$ cat config.mk
export PLATFORM = ihp-sg13g2
export DESIGN_NAME = ones_frame_collector
export DESIGN_NICKNAME = d
export VERILOG_FILES = /design/src/rtl/ones_frame_collector_pkg.sv /design/src/rtl/ones_frame_collector_frame_slot.sv /design/src/rtl/ones_frame_collector.sv
export SDC_FILE = /design/constraint.sdc
export NUM_CORES = 1
export LEC_CHECK = 0
export BUFFER_PORTS_ARGS = -buffer_cell sg13g2_buf_2
export CORE_MARGIN = 17
export CORE_UTILIZATION = 40
export DETAILED_ROUTE_END_ITERATION = 8
export PLACE_DENSITY_LB_ADDON = 0.12
export SLEW_MARGIN = 20
export SYNTH_ARGS = -nofsm -noshare
export SYNTH_HDL_FRONTEND = slang
export SYNTH_SLANG_ARGS = --single-unit
$ cat constraint.sdc
create_clock -name clk -period 1.2 [get_ports clk]
set_input_delay 0 -clock clk [delete_from_list [all_inputs] [get_ports clk]]
set_output_delay 0 -clock clk [all_outputs]
set_load 0.05 [all_outputs]
$ cat src/rtl/ones_frame_collector_pkg.sv
// Shared types and sizes for the ones-count front end.
// The frame width here must track the input width of the ones-count stage.
package ones_frame_collector_pkg;

  localparam int FRAME_W = 9;
  localparam int DROP_W  = 8;
  localparam int BCNT_W  = $clog2(FRAME_W);

  typedef logic [FRAME_W-1:0] frame_t;

  typedef enum logic {
    ST_IDLE    = 1'b0,
    ST_COLLECT = 1'b1
  } coll_state_t;

endpackage

$ cat src/rtl/ones_frame_collector_frame_slot.sv
// One-entry valid/ready holding register for assembled frames.
// A load is accepted when the slot is empty or being drained this cycle; otherwise it is dropped.
module ones_frame_collector_frame_slot #(
  parameter int WIDTH = 9
) (
  input  logic             clk,
  input  logic             rst_n,
  input  logic             load,
  input  logic [WIDTH-1:0] load_data,
  input  logic             ready,
  output logic [WIDTH-1:0] data,
  output logic             valid,
  output logic             accept,
  output logic             drop
);

  logic consume;

  always_comb begin
    consume = valid && ready;
    accept  = load && (!valid || ready);
    drop    = load && valid && !ready;
  end

  // A load in the same cycle as a transfer refills the slot, so back-to-back frames see no bubble.
  always_ff @(posedge clk or negedge rst_n) begin
    if (!rst_n) begin
      data  <= '0;
      valid <= 1'b0;
    end else if (accept) begin
      data  <= load_data;
      valid <= 1'b1;
    end else if (consume) begin
      valid <= 1'b0;
    end
  end

endmodule

$ cat src/rtl/ones_frame_collector.sv
// Serial-to-parallel collector: assembles LSB-first WIDTH-bit frames and offers them
// through a one-entry slot, counting frames that arrive while the slot is still full.
module ones_frame_collector
  import ones_frame_collector_pkg::*;
#(
  parameter int WIDTH  = FRAME_W,
  parameter int DROP_W = ones_frame_collector_pkg::DROP_W
) (
  input  logic                     clk,
  input  logic                     rst_n,
  input  logic                     ser_in,
  input  logic                     ser_valid,
  input  logic                     sof,
  input  logic                     clr_ovr,
  output logic [WIDTH-1:0]         frame_out,
  output logic                     frame_valid,
  input  logic                     frame_ready,
  output logic                     overrun,
  output logic [DROP_W-1:0]        drop_cnt,
  output logic [$clog2(WIDTH)-1:0] bit_cnt
);

  localparam int CW = $clog2(WIDTH);
  localparam logic [CW-1:0] LAST_POS = CW'(WIDTH - 1);
  localparam logic [DROP_W-1:0] DROP_MAX = '1;

  coll_state_t      state_q, state_d;
  logic [WIDTH-1:0] shift_q, shift_d;
  logic [CW-1:0]    bcnt_q, bcnt_d;
  logic [CW-1:0]    pos;
  logic [WIDTH-1:0] word;
  logic             complete;
  logic             slot_accept;
  logic             slot_drop;

  always_ff @(posedge clk or negedge rst_n) begin
    if (!rst_n) begin
      state_q <= ST_IDLE;
      shift_q <= '0;
      bcnt_q  <= '0;
    end else begin
      state_q <= state_d;
      shift_q <= shift_d;
      bcnt_q  <= bcnt_d;
    end
  end

  // sof takes priority over a normal capture; with ser_valid it also captures the first bit.
  always_comb begin
    shift_d  = shift_q;
    bcnt_d   = bcnt_q;
    complete = 1'b0;
    pos      = (state_q == ST_IDLE) ? '0 : bcnt_q;
    word     = shift_q;
    if (sof) begin
      shift_d = '0;
      if (ser_valid) begin
        shift_d[0] = ser_in;
        bcnt_d     = CW'(1);
      end else begin
        bcnt_d     = '0;
      end
    end else if (ser_valid) begin
      word[pos] = ser_in;
      if (bcnt_q == LAST_POS) begin
        complete = 1'b1;
        shift_d  = '0;
        bcnt_d   = '0;
      end else begin
        shift_d  = word;
        bcnt_d   = bcnt_q + 1'b1;
      end
    end
    state_d = (bcnt_d == '0) ? ST_IDLE : ST_COLLECT;
  end

  ones_frame_collector_frame_slot #(
    .WIDTH(WIDTH)
  ) u_slot (
    .clk       (clk),
    .rst_n     (rst_n),
    .load      (complete),
    .load_data (word),
    .ready     (frame_ready),
    .data      (frame_out),
    .valid     (frame_valid),
    .accept    (slot_accept),
    .drop      (slot_drop)
  );

  // A drop on the same edge as clr_ovr wins, leaving exactly one recorded drop.
  always_ff @(posedge clk or negedge rst_n) begin
    if (!rst_n) begin
      overrun  <= 1'b0;
      drop_cnt <= '0;
    end else if (slot_drop) begin
      overrun <= 1'b1;
      if (clr_ovr)
        drop_cnt <= DROP_W'(1);
      else if (drop_cnt != DROP_MAX)
        drop_cnt <= drop_cnt + 1'b1;
    end else if (clr_ovr) begin
      overrun  <= 1'b0;
      drop_cnt <= '0;
    end
  end

  assign bit_cnt = bcnt_q;

  logic unused_accept;
  assign unused_accept = slot_accept;

endmodule
==> qor.txt, run 1 <==
CTS tree: built
CP endpoint kind: flip-flop
FF-to-FF Start: bit_cnt[3]$_DFF_PN0_
Worst Hold Class: in -> reg
Die Span Y: 123 µm
DRT antenna net count: 0
Fin crit share: 0.926
Area of the multi-input gates: 1410 µm²
Gr ovfl total: 0
Register area: 1620 µm²
Total wire length: 5.80 mm
Detailed placement HPWL: 4.51 mm
Place WS: 0.0536 ns
Achievable Freq: 900 MHz
Worst setup path category: in -> reg
Worst Skew: 0.00542 ns
Most used DFF post-synth: dfrbpq_1
PwrDens: 590 nW/µm²
Worst VDD drop: 0.00427 V
Outcome: completed
Final GP Congestion: 0.499
# fillers: 473
First-pass GRT wire length: 9.68 mm
Syn Area/Cell: 16.7 µm²
Iteration count of the initial detailed-routing pass: 4
Slew Limit Headroom: 0.908
Worst-Skew Late Latency: 0.22 ns
Setup violators final: 0
Port Buffers: 29
CP arrival: 1.20 ns
Core Box Area: 7720 µm²
Synth top area share: 0.507
Largest net degree at the start of global routing: 9
Distinct cell type count after synthesis: 27
Final #Nets: 264
Syn Nets: 198
Clock Tree Buf Depth: 2
Leakage: 257 nW
Die ar.: 15200 µm²
Cells after Synth: 191
Setup TNS: 0 ns
I/O pins: 30
Synth Cell Area: 3190 µm²
WL/cell: 22.1 µm
Req. time, crit path: 1.28 ns
DR DRC count: 0
Rows: 23
Max-fanout violation count: 0
TritonCTS Buffers: 9
Setup WS post-layout: 0.0883 ns
Hold Startpoint: frame_ready
Sequential share of the synthesized area: 0.507
Top post-synthesis cells by count: dfrbpq_1 (33), a21oi_1 (19), nand3_1 (14), nor2_1 (14), o21ai_1 (12)
Vias per cell: 5.96
Area growth syn-to-layout: 20.1%
Final Max Slew Viols: 0
Synth area leader: dfrbpq_1
Clock Sinks: 33
Final core area utilization: 0.497
Most instantiated library cell after synthesis: dfrbpq_1
Max_cap viols: 0
Gr usage total: 0.0560
R2R Path End: shift_q[1]$_DFFE_PN0P_
Synth area leaders: dfrbpq_1 (51%), a21oi_1 (5.4%), mux2_1 (4.5%)
Inserted Diodes: 0
N_taps: 0
Via count: 1562
Fin crit period: 1.11 ns
Synth Register Bits: 33
Initial antenna violation count: 0
Share of cells above drive strength 1: 0.191
Initial core utilization: 0.413
Crit path launch type: input port
Die X: 123 µm
Yosys Warn Count: 1
Hold EP: u_slot.valid$_DFFE_PN0P_
FF-to-FF setup slack: 0.13 ns
Worst R2R Path Depth: 6
Clock transition at path regs: 0.04 ns
Min Hold Slack: 0.0237 ns
Hold path cells: 3
DRT iter0 DRCs: 93
Worst slew pin tran: 0.230 ns
CTS H-Tree Depth: 3
Vias in the first global route: 1662
Clk root buf: buf_4
Final Hold Vio Count: 0
Crit Path Max Fanout: 7
worst max-delay path, cell delays in order:
cell	delay (ns)
dlygate4sd3_1	0.34
buf_2	0.11
nand3b_1	0.20
nor3_2	0.14
buf_2	0.12
buf_2	0.11
a21oi_1	0.07
nor3_1	0.11
power by group:
group | internal, mW | total [mW] | switching (mW)
combinational | 0.0685 | 0.177 | 0.109
clock | 0.292 | 0.565 | 0.273
sequential | 1.51 | 1.52 | 0.0112
total | 1.87 | 2.26 | 0.393
state kept, by name, summed over array words and instances, names as in the netlist:
register,flops
shift_q,9
u_slot.data,9
drop_cnt,8
bit_cnt,4
overrun,1
state_q,1
u_slot.valid,1
cell type report:
| cell class | instances | area share |
|---|---|---|
| repair buffers | 66 | 0.151 |
| flip-flops and latches | 33 | 0.423 |
| clock inverters | 7 | 0.00994 |
| clock buffers | 9 | 0.0341 |
| multi-input cells | 137 | 0.368 |
| inverters | 10 | 0.0142 |
routing by layer:
layer   up-vias  wire (µm)  track usage
Metal5        -          0            0
Metal2      710       3030        0.136
Metal1      837          -            -
Metal3       15       2730       0.0932
Metal4        0         45            0
repair_timing:
item	in CTS	in global routing
setup buffers	0	2
endpoints found under the hold margin	8	0
hold buffers	4	0
gates resized for setup	0	5
endpoints found under the setup margin	0	14
metrics by stage:
step | cells | power, mW | area [µm²]
6_report | 262 | 2.26 | 3830
2_1_floorplan | 191 | 1.64 | 3200
3_3_place_gp | 240 | 1.70 | 3570
5_1_grt | 262 | 2.35 | 3830
4_1_cts | 260 | 2.28 | 3810
3_5_place_dp | 240 | 1.71 | 3570
how the worst max path moves through the flow:
stage                                    start  depth (start not counted)                      end  slack [ns]
after floorplan           bit_cnt[2]$_DFF_PN0_                          6  drop_cnt[6]$_DFFE_PN0P_        0.02
after global placement    bit_cnt[1]$_DFF_PN0_                          6   shift_q[7]$_DFFE_PN0P_        0.13
after detailed placement  bit_cnt[1]$_DFF_PN0_                          6   shift_q[6]$_DFFE_PN0P_        0.05
after CTS                 bit_cnt[1]$_DFF_PN0_                          6   shift_q[6]$_DFFE_PN0P_        0.04
after global routing                 ser_valid                          8  drop_cnt[2]$_DFFE_PN0P_       -0.01
final                                ser_valid                          8  drop_cnt[2]$_DFFE_PN0P_        0.09
layout by cell type, fill, tap and decap left out, types with 2 or more instances in the layout:
master         count
buf_4              9
buf_1             27
or3_1              2
nand2b_1          10
xnor2_1            2
or2_1              5
nor3_2             2
a21o_1             4
and3_1             4
a221oi_1           2
dfrbpq_1          31
dfrbpq_2           2
nor2_1            14
o21ai_1           12
nand2_1            5
and2_1             4
nor2b_1            6
mux2_1             8
buf_2             35
nand3b_1           4
nand3_1           14
and4_1             4
nor3_1             9
a21oi_1           18
inv_1             17
dlygate4sd3_1      4
nand4_1            5
logic make-up after synthesis:
logic type | count (synthesis) | synth area share
AND/OR/NAND/NOR | 90 | 0.273
AO/OA/AOI/OAI | 37 | 0.113
flip-flops | 33 | 0.507
buffers and inverters | 21 | 0.0529
multiplexers | 8 | 0.0455
XOR/XNOR | 2 | 0.00910
Note: power is estimated with default switching activity, not from simulation.
==> inputs of run 2 (changes only) <==
--- a/config.mk
+++ b/config.mk
@@ -5,10 +5,10 @@
 export SDC_FILE = /design/constraint.sdc
 export NUM_CORES = 1
 export LEC_CHECK = 0
-export BUFFER_PORTS_ARGS = -buffer_cell sg13g2_buf_2
 export CORE_MARGIN = 17
 export CORE_UTILIZATION = 40
 export DETAILED_ROUTE_END_ITERATION = 8
+export DONT_BUFFER_PORTS = 1
 export PLACE_DENSITY_LB_ADDON = 0.12
 export SLEW_MARGIN = 20
 export SYNTH_ARGS = -nofsm -noshare
==> run 2 against run 1 <==
Net effect: critical path depth fell by 3; via count fell by 1.2%; final cell count down 6.9%; power is 0.20% higher; worst setup slack worse by 0.022 ns; first-iteration DRC count is 16% lower; sequential share of layout area grew 1.9 points; clock skew decreased by 0.0014 ns; non-clock buffer count decreased by 18; sequential cell count unchanged; design area is 4.3% lower; highest routed layer unchanged.
==> qor.txt, run 2 (synthesized netlist as in run 1, its figures left out) <==
Power Total: 2.27 mW (+0.20%)
Largest net degree at the start of global routing: 34 (+25)
Final Instance Area: 3670 µm² (-4.3%)
I/O pins: 30 (unchanged)
FF-to-FF setup slack: 0.07 ns (-0.06 ns)
Port Buffers: 0 (-100%)
Area growth syn-to-layout: 15.0%
Detailed placement HPWL: 4.07 mm (-9.9%)
Critical Path End: drop_cnt[6]$_DFFE_PN0P_
Via count: 1543 (-1.2%)
Worst Hold Class: in -> reg
Die Span Y: 123 µm (unchanged)
CP endpoint kind: flip-flop
Clock Tree Buf Depth: 2 (unchanged)
Fin crit period: 1.13 ns (+0.0225 ns)
Worst slew pin tran: 0.314 ns (+0.0849 ns)
Final GP Congestion: 0.478 (-4.1%)
Leakage: 267 nW (+4.0%)
N_taps: 0 (unchanged)
Final #Nets: 246 (-6.8%)
Clock power share: 0.255 (+0.005)
Gr usage total: 0.0553 (-0.000727)
Clock Sinks: 33 (unchanged)
Crit path launch type: flip-flop
Place WS: 0.0640 ns (+0.0104 ns)
Inserted Diodes: 0 (unchanged)
Crit Path Max Fanout: 7 (unchanged)
Worst R2R Path Depth: 5 (-1)
Rows: 23 (unchanged)
Vias in the first global route: 1530 (-7.9%)
Worst Skew: 0.00398 ns (-0.00144 ns)
Crit. Startpoint: bit_cnt[2]$_DFF_PN0_
Max-fanout violation count: 0 (unchanged)
DR DRC count: 0 (unchanged)
Hold Startpoint: ser_valid
Fin crit share: 0.945 (+0.0187)
Highest-count cells in the layout ignoring fill and taps: buf_1 (37), dfrbpq_1 (31), a21oi_1 (19), inv_1 (17)
Final Hold Vio Count: 0 (unchanged)
Flop pwr share: 0.671 (about the same)
Final Max Slew Viols: 0 (unchanged)
Outcome: completed
Max_cap viols: 0 (unchanged)
Worst setup path category: reg -> reg
R2R Path End: drop_cnt[6]$_DFFE_PN0P_
CTS tree: built
Initial antenna violation count: 0 (unchanged)
Sw frac: 0.178 (+0.00416)
Setup WS post-layout: 0.0659 ns (-0.0225 ns)
Area post-placement: 3280 µm² (-8.1%)
Gr ovfl total: 0 (unchanged)
Clock transition at path regs: 0.04 ns (about the same)
Combinational group share of total power: 0.074 (-0.004)
Req. time, crit path: 1.28 ns (about the same)
Core Box Area: 7720 µm² (unchanged)
Worst VDD drop: 0.00469 V (+9.6%)
Biggest regs: shift_q x9, u_slot.data x9, drop_cnt x8
Iteration count of the initial detailed-routing pass: 4 (unchanged)
Vias per cell: 6.32 (+6.1%)
Total wire length: 6.17 mm (+6.4%)
Commonest non-fill, non-tap cell in the layout: buf_1
P_sw: 0.403 mW (+2.6%)
TritonCTS Buffers: 9 (unchanged)
DRT antenna net count: 0 (unchanged)
Setup violators final: 0 (unchanged)
WL/cell: 25.3 µm (+14%)
Share of cells above drive strength 1: 0.0738 (-0.117)
Initial core utilization: 0.413 (unchanged)
PwrDens: 618 nW/µm² (+4.7%)
First-pass GRT wire length: 9.39 mm (-3.1%)
Die X: 123 µm (unchanged)
CP arrival: 1.22 ns (+0.02 ns)
FF-to-FF Start: bit_cnt[2]$_DFF_PN0_
Worst-Skew Late Latency: 0.23 ns (about the same)
Clk root buf: buf_4
DRT iter0 DRCs: 78 (-16%)
Slew Limit Headroom: 0.875 (-0.0338)
Achievable Freq: 882 MHz (-2.0%)
CTS H-Tree Depth: 3 (unchanged)
Die ar.: 15200 µm² (unchanged)
# fillers: 470 (-0.63%)
Pint: 1.86 mW (-0.30%)
## run 2: cell types whose count changed in the layout (fill, tap and decap cells not counted)
cell           delta
buf_2            -31
buf_1            +10
dlygate4sd3_1     +3
a21oi_1           +1
a21oi_2           -1
## run 2: metal layers
| layer | vias up | GRT usage | routed length (µm) | share of wire |
|---|---|---|---|---|
| Metal1 | 798 | - | - | - |
| Metal2 | 720 | 0.138 | 3220 | 0.52 |
| Metal3 | 25 | 0.0895 | 2870 | 0.46 |
| Metal4 | 0 | 0 | 84 | 0.014 |
| Metal5 | - | 0 | 0 | 0 |
## run 2: what timing repair did
action,CTS,global route
setup buffers,0,5
endpoints found under the hold margin,58,1
resized for setup,0,1
setup endpoints to repair,0,9
hold buffers,6,1
## run 2: area by class of cell
type                    instances  area (µm²)  share of cell area
multi-input cells             137        1410               0.383
inverters                      10        54.4              0.0148
clock inverters                 7        38.1              0.0104
repair buffers                 48         419               0.114
clock buffers                   9         131              0.0356
flip-flops and latches         33        1620               0.442
## run 2: critical path, cell delays in order (launching register included)
cell	delay, ns
dfrbpq_2	0.22
or3_2	0.22
nor3_2	0.15
buf_1	0.13
nand3_1	0.09
a221oi_1	0.17
## run 2: power by group through the flow
stage | registers, mW | logic, mW | clock network, mW
floorplan | 1.55 | 0.0916 | 0
global placement | 1.54 | 0.120 | 0
detailed placement | 1.54 | 0.120 | 0
CTS | 1.52 | 0.158 | 0.586
global route | 1.52 | 0.186 | 0.631
finish | 1.52 | 0.168 | 0.577
## run 2: worst min path at each step
stage                                            end  cells after the start  slack [ns]
after floorplan                 bit_cnt[0]$_DFF_PN0_                      0         0.1
after global placement          bit_cnt[1]$_DFF_PN0_                      1        0.06
after detailed placement        bit_cnt[1]$_DFF_PN0_                      1        0.06
after CTS                 u_slot.data[0]$_DFFE_PN0P_                      2       0.002
after global routing        u_slot.valid$_DFFE_PN0P_                      3        0.06
final                       u_slot.valid$_DFFE_PN0P_                      3        0.03
## run 2: metrics by stage
| stage | hold slack [ns] | utilization | setup TNS [ns] | std cells |
|---|---|---|---|---|
| floorplan | 0.0970 | - | 0 | 191 |
| global placement | 0.0633 | 0.425 | 0 | 207 |
| detailed placement | 0.0622 | 0.425 | 0 | 207 |
| CTS | 0.00191 | 0.460 | 0 | 229 |
| global route | 0.0630 | 0.475 | -0.0394 | 244 |
| finish | 0.0316 | 0.475 | 0 | 244 |
==> inputs of run 3 (changes only) <==
==> constraint.sdc (replaced) <==
create_clock -name clk -period 1.4 [get_ports clk]
set_input_delay 0 -clock clk [delete_from_list [all_inputs] [get_ports clk]]
set_output_delay 0 -clock clk [all_outputs]
set_load 0.05 [all_outputs]
==> run 3 against run 2 <==
Net effect: register-to-register slack improved by 0.18 ns; wire length decreased by 2.1%; sequential cell count unchanged; critical path depth increased by 3; hold slack improved by 0.037 ns; clock skew about the same; critical path type is now in -> reg; largest cell class unchanged; largest power group unchanged; highest routed layer unchanged.
==> qor.txt, run 3 (synthesized netlist as in run 1, its figures left out) <==
Outcome: completed
I/O pins: 30 (unchanged)
Fin crit share: 0.914
Achievable Freq: 782 MHz
Max_cap viols: 0 (unchanged)
Rows: 23 (unchanged)
Final Hold Vio Count: 0 (unchanged)
Hold EP: shift_q[2]$_DFFE_PN0P_
Via count: 1463 (-5.2%)
Final Non-Filler Cells: 235 (-3.7%)
Cell mode on critical path: buf_1
First-pass GRT wire length: 9.44 mm (+0.54%)
Die ar.: 15200 µm² (unchanged)
Port Buffers: 0 (unchanged)
DR DRC count: 0 (unchanged)
RSZ-0062 raised after global routing: false
CP arrival: 1.37 ns (+0.15 ns)
Final GP Congestion: 0.472 (-1.4%)
Clock Sinks: 33 (unchanged)
Clock Tree Buf Depth: 2 (unchanged)
Share of cells above drive strength 1: 0.0681 (-0.00569)
Die X: 123 µm (unchanged)
Sequence of cells on the critical path: dlygate4sd3_1, buf_1, nand3b_1, nor3_2, buf_8, buf_1, a21oi_1, nor3_1
PostCTS Resize Cnt: 0 (unchanged)
Hold Startpoint: ser_valid
Leakage: 264 nW (-0.94%)
DRT iter0 DRCs: 85 (+9.0%)
Worst path max stage delay: 0.40 ns (+0.18 ns)
Biggest regs: shift_q x9, u_slot.data x9, drop_cnt x8
Crit-path slowest cell: dlygate4sd3_1
Clk root buf: buf_4
Slew Limit Headroom: 0.876 (+0.00166)
Iteration count of the initial detailed-routing pass: 4 (unchanged)
N_taps: 0 (unchanged)
CTS tree: built
Area growth syn-to-layout: 14.2%
TritonCTS Buffers: 9 (unchanged)
FF-to-FF setup slack: 0.25 ns (+0.18 ns)
Final #Nets: 237 (-3.7%)
CTS H-Tree Depth: 3 (unchanged)
Die Span Y: 123 µm (unchanged)
DRT antenna net count: 0 (unchanged)
Final Max Slew Viols: 0 (unchanged)
Worst R2R Path Depth: 4 (-1)
Initial antenna violation count: 0 (unchanged)
Vias per cell: 6.23 (-1.6%)
Setup TNS: 0 ns (unchanged)
Worst-Skew Late Latency: 0.23 ns (about the same)
R2R Path End: bit_cnt[3]$_DFF_PN0_
Fin crit period: 1.28 ns
Largest net degree at the start of global routing: 34 (unchanged)
Total wire length: 6.05 mm (-2.1%)
Crit Path Max Fanout: 8 (+1)
FF-to-FF Start: bit_cnt[1]$_DFF_PN0_
Crit path launch type: input port
Min Hold Slack: 0.0683 ns (+0.0367 ns)
Core Box Area: 7720 µm² (unchanged)
Initial core utilization: 0.413 (unchanged)
Req. time, crit path: 1.49 ns (+0.21 ns)
# fillers: 491 (+4.5%)
Hold path cells: 4 (+1)
Worst VDD drop: 0.00403 V (-14%)
CP endpoint kind: flip-flop
WL/cell: 25.7 µm (+1.7%)
Inserted Diodes: 0 (unchanged)
PwrDens: 530 nW/µm² (-14%)
Detailed placement HPWL: 4.10 mm (+0.87%)
Worst Hold Class: in -> reg
Vias in the first global route: 1492 (-2.5%)
Highest-count cells in the layout ignoring fill and taps: dfrbpq_1 (33), buf_1 (28), a21oi_1 (19), inv_1 (17)
Gr ovfl total: 0 (unchanged)
Commonest non-fill, non-tap cell in the layout: dfrbpq_1
Worst Skew: 0.00425 ns (+0.000270 ns)
Worst setup path category: in -> reg
Placed insts: 201 (-2.9%)
Max-fanout violation count: 0 (unchanged)
Setup violators final: 0 (unchanged)
Gr usage total: 0.0559 (+0.000595)
Clock transition at path regs: 0.04 ns (about the same)
Worst slew pin tran: 0.310 ns (-0.00417 ns)
run 3: metal layers:
layer   part of all wire  vias up  GRT usage  routed length, µm
Metal1                 -      782          -                  -
Metal2              0.51      657      0.136               3100
Metal3              0.48       24     0.0927               2880
Metal4             0.011        0          0                 65
Metal5                 0        -          0                  0
run 3: timing repair:
item,4_1_cts,5_1_grt
hold endpoints to repair,58,1
endpoints found under the setup margin,0,11
setup buffers,0,2
hold buffers,6,1
run 3: cell type report:
class | count | area [µm²] | area share
Clock buffer | 9 | 131 | 0.0359
Clock inverter | 7 | 38.1 | 0.0105
Sequential cell | 33 | 1620 | 0.444
Multi-Input combinational cell | 137 | 1410 | 0.386
Inverter | 10 | 54.4 | 0.0149
Timing Repair Buffer | 39 | 397 | 0.109
run 3: power by group:
part           internal, mW  total [mW]  switching [mW]
clock                 0.250       0.488           0.237
sequential             1.29        1.31          0.0160
combinational        0.0505       0.136          0.0857
run 3: worst max path at each step:
stage	from	to	slack, ns
finish	ser_valid	drop_cnt[2]$_DFFE_PN0P_	0.12
global route	ser_valid	drop_cnt[2]$_DFFE_PN0P_	0.04
CTS	sof	u_slot.data[3]$_DFFE_PN0P_	0.13
detailed placement	bit_cnt[3]$_DFF_PN0_	u_slot.data[3]$_DFFE_PN0P_	0.20
global placement	bit_cnt[2]$_DFF_PN0_	u_slot.data[1]$_DFFE_PN0P_	0.23
floorplan	bit_cnt[3]$_DFF_PN0_	drop_cnt[6]$_DFFE_PN0P_	0.1
run 3: through the flow:
| step | setup WS [ns] | power (mW) | cell area (µm²) | utilization |
|---|---|---|---|---|
| 2_1_floorplan | 0.0988 | 1.41 | 3190 | - |
| 3_3_place_gp | 0.227 | 1.42 | 3250 | 0.421 |
| 3_5_place_dp | 0.196 | 1.42 | 3250 | 0.421 |
| 4_1_cts | 0.133 | 1.94 | 3510 | 0.455 |
| 5_1_grt | 0.0357 | 2.01 | 3640 | 0.472 |
| 6_report | 0.120 | 1.93 | 3640 | 0.472 |
run 3: worst max-delay path: cells and delay by family:
family | cells | cell delay [ns]
simple gates | 3 | 0.50
buf+inv | 4 | 0.80
compound gates | 1 | 0.07
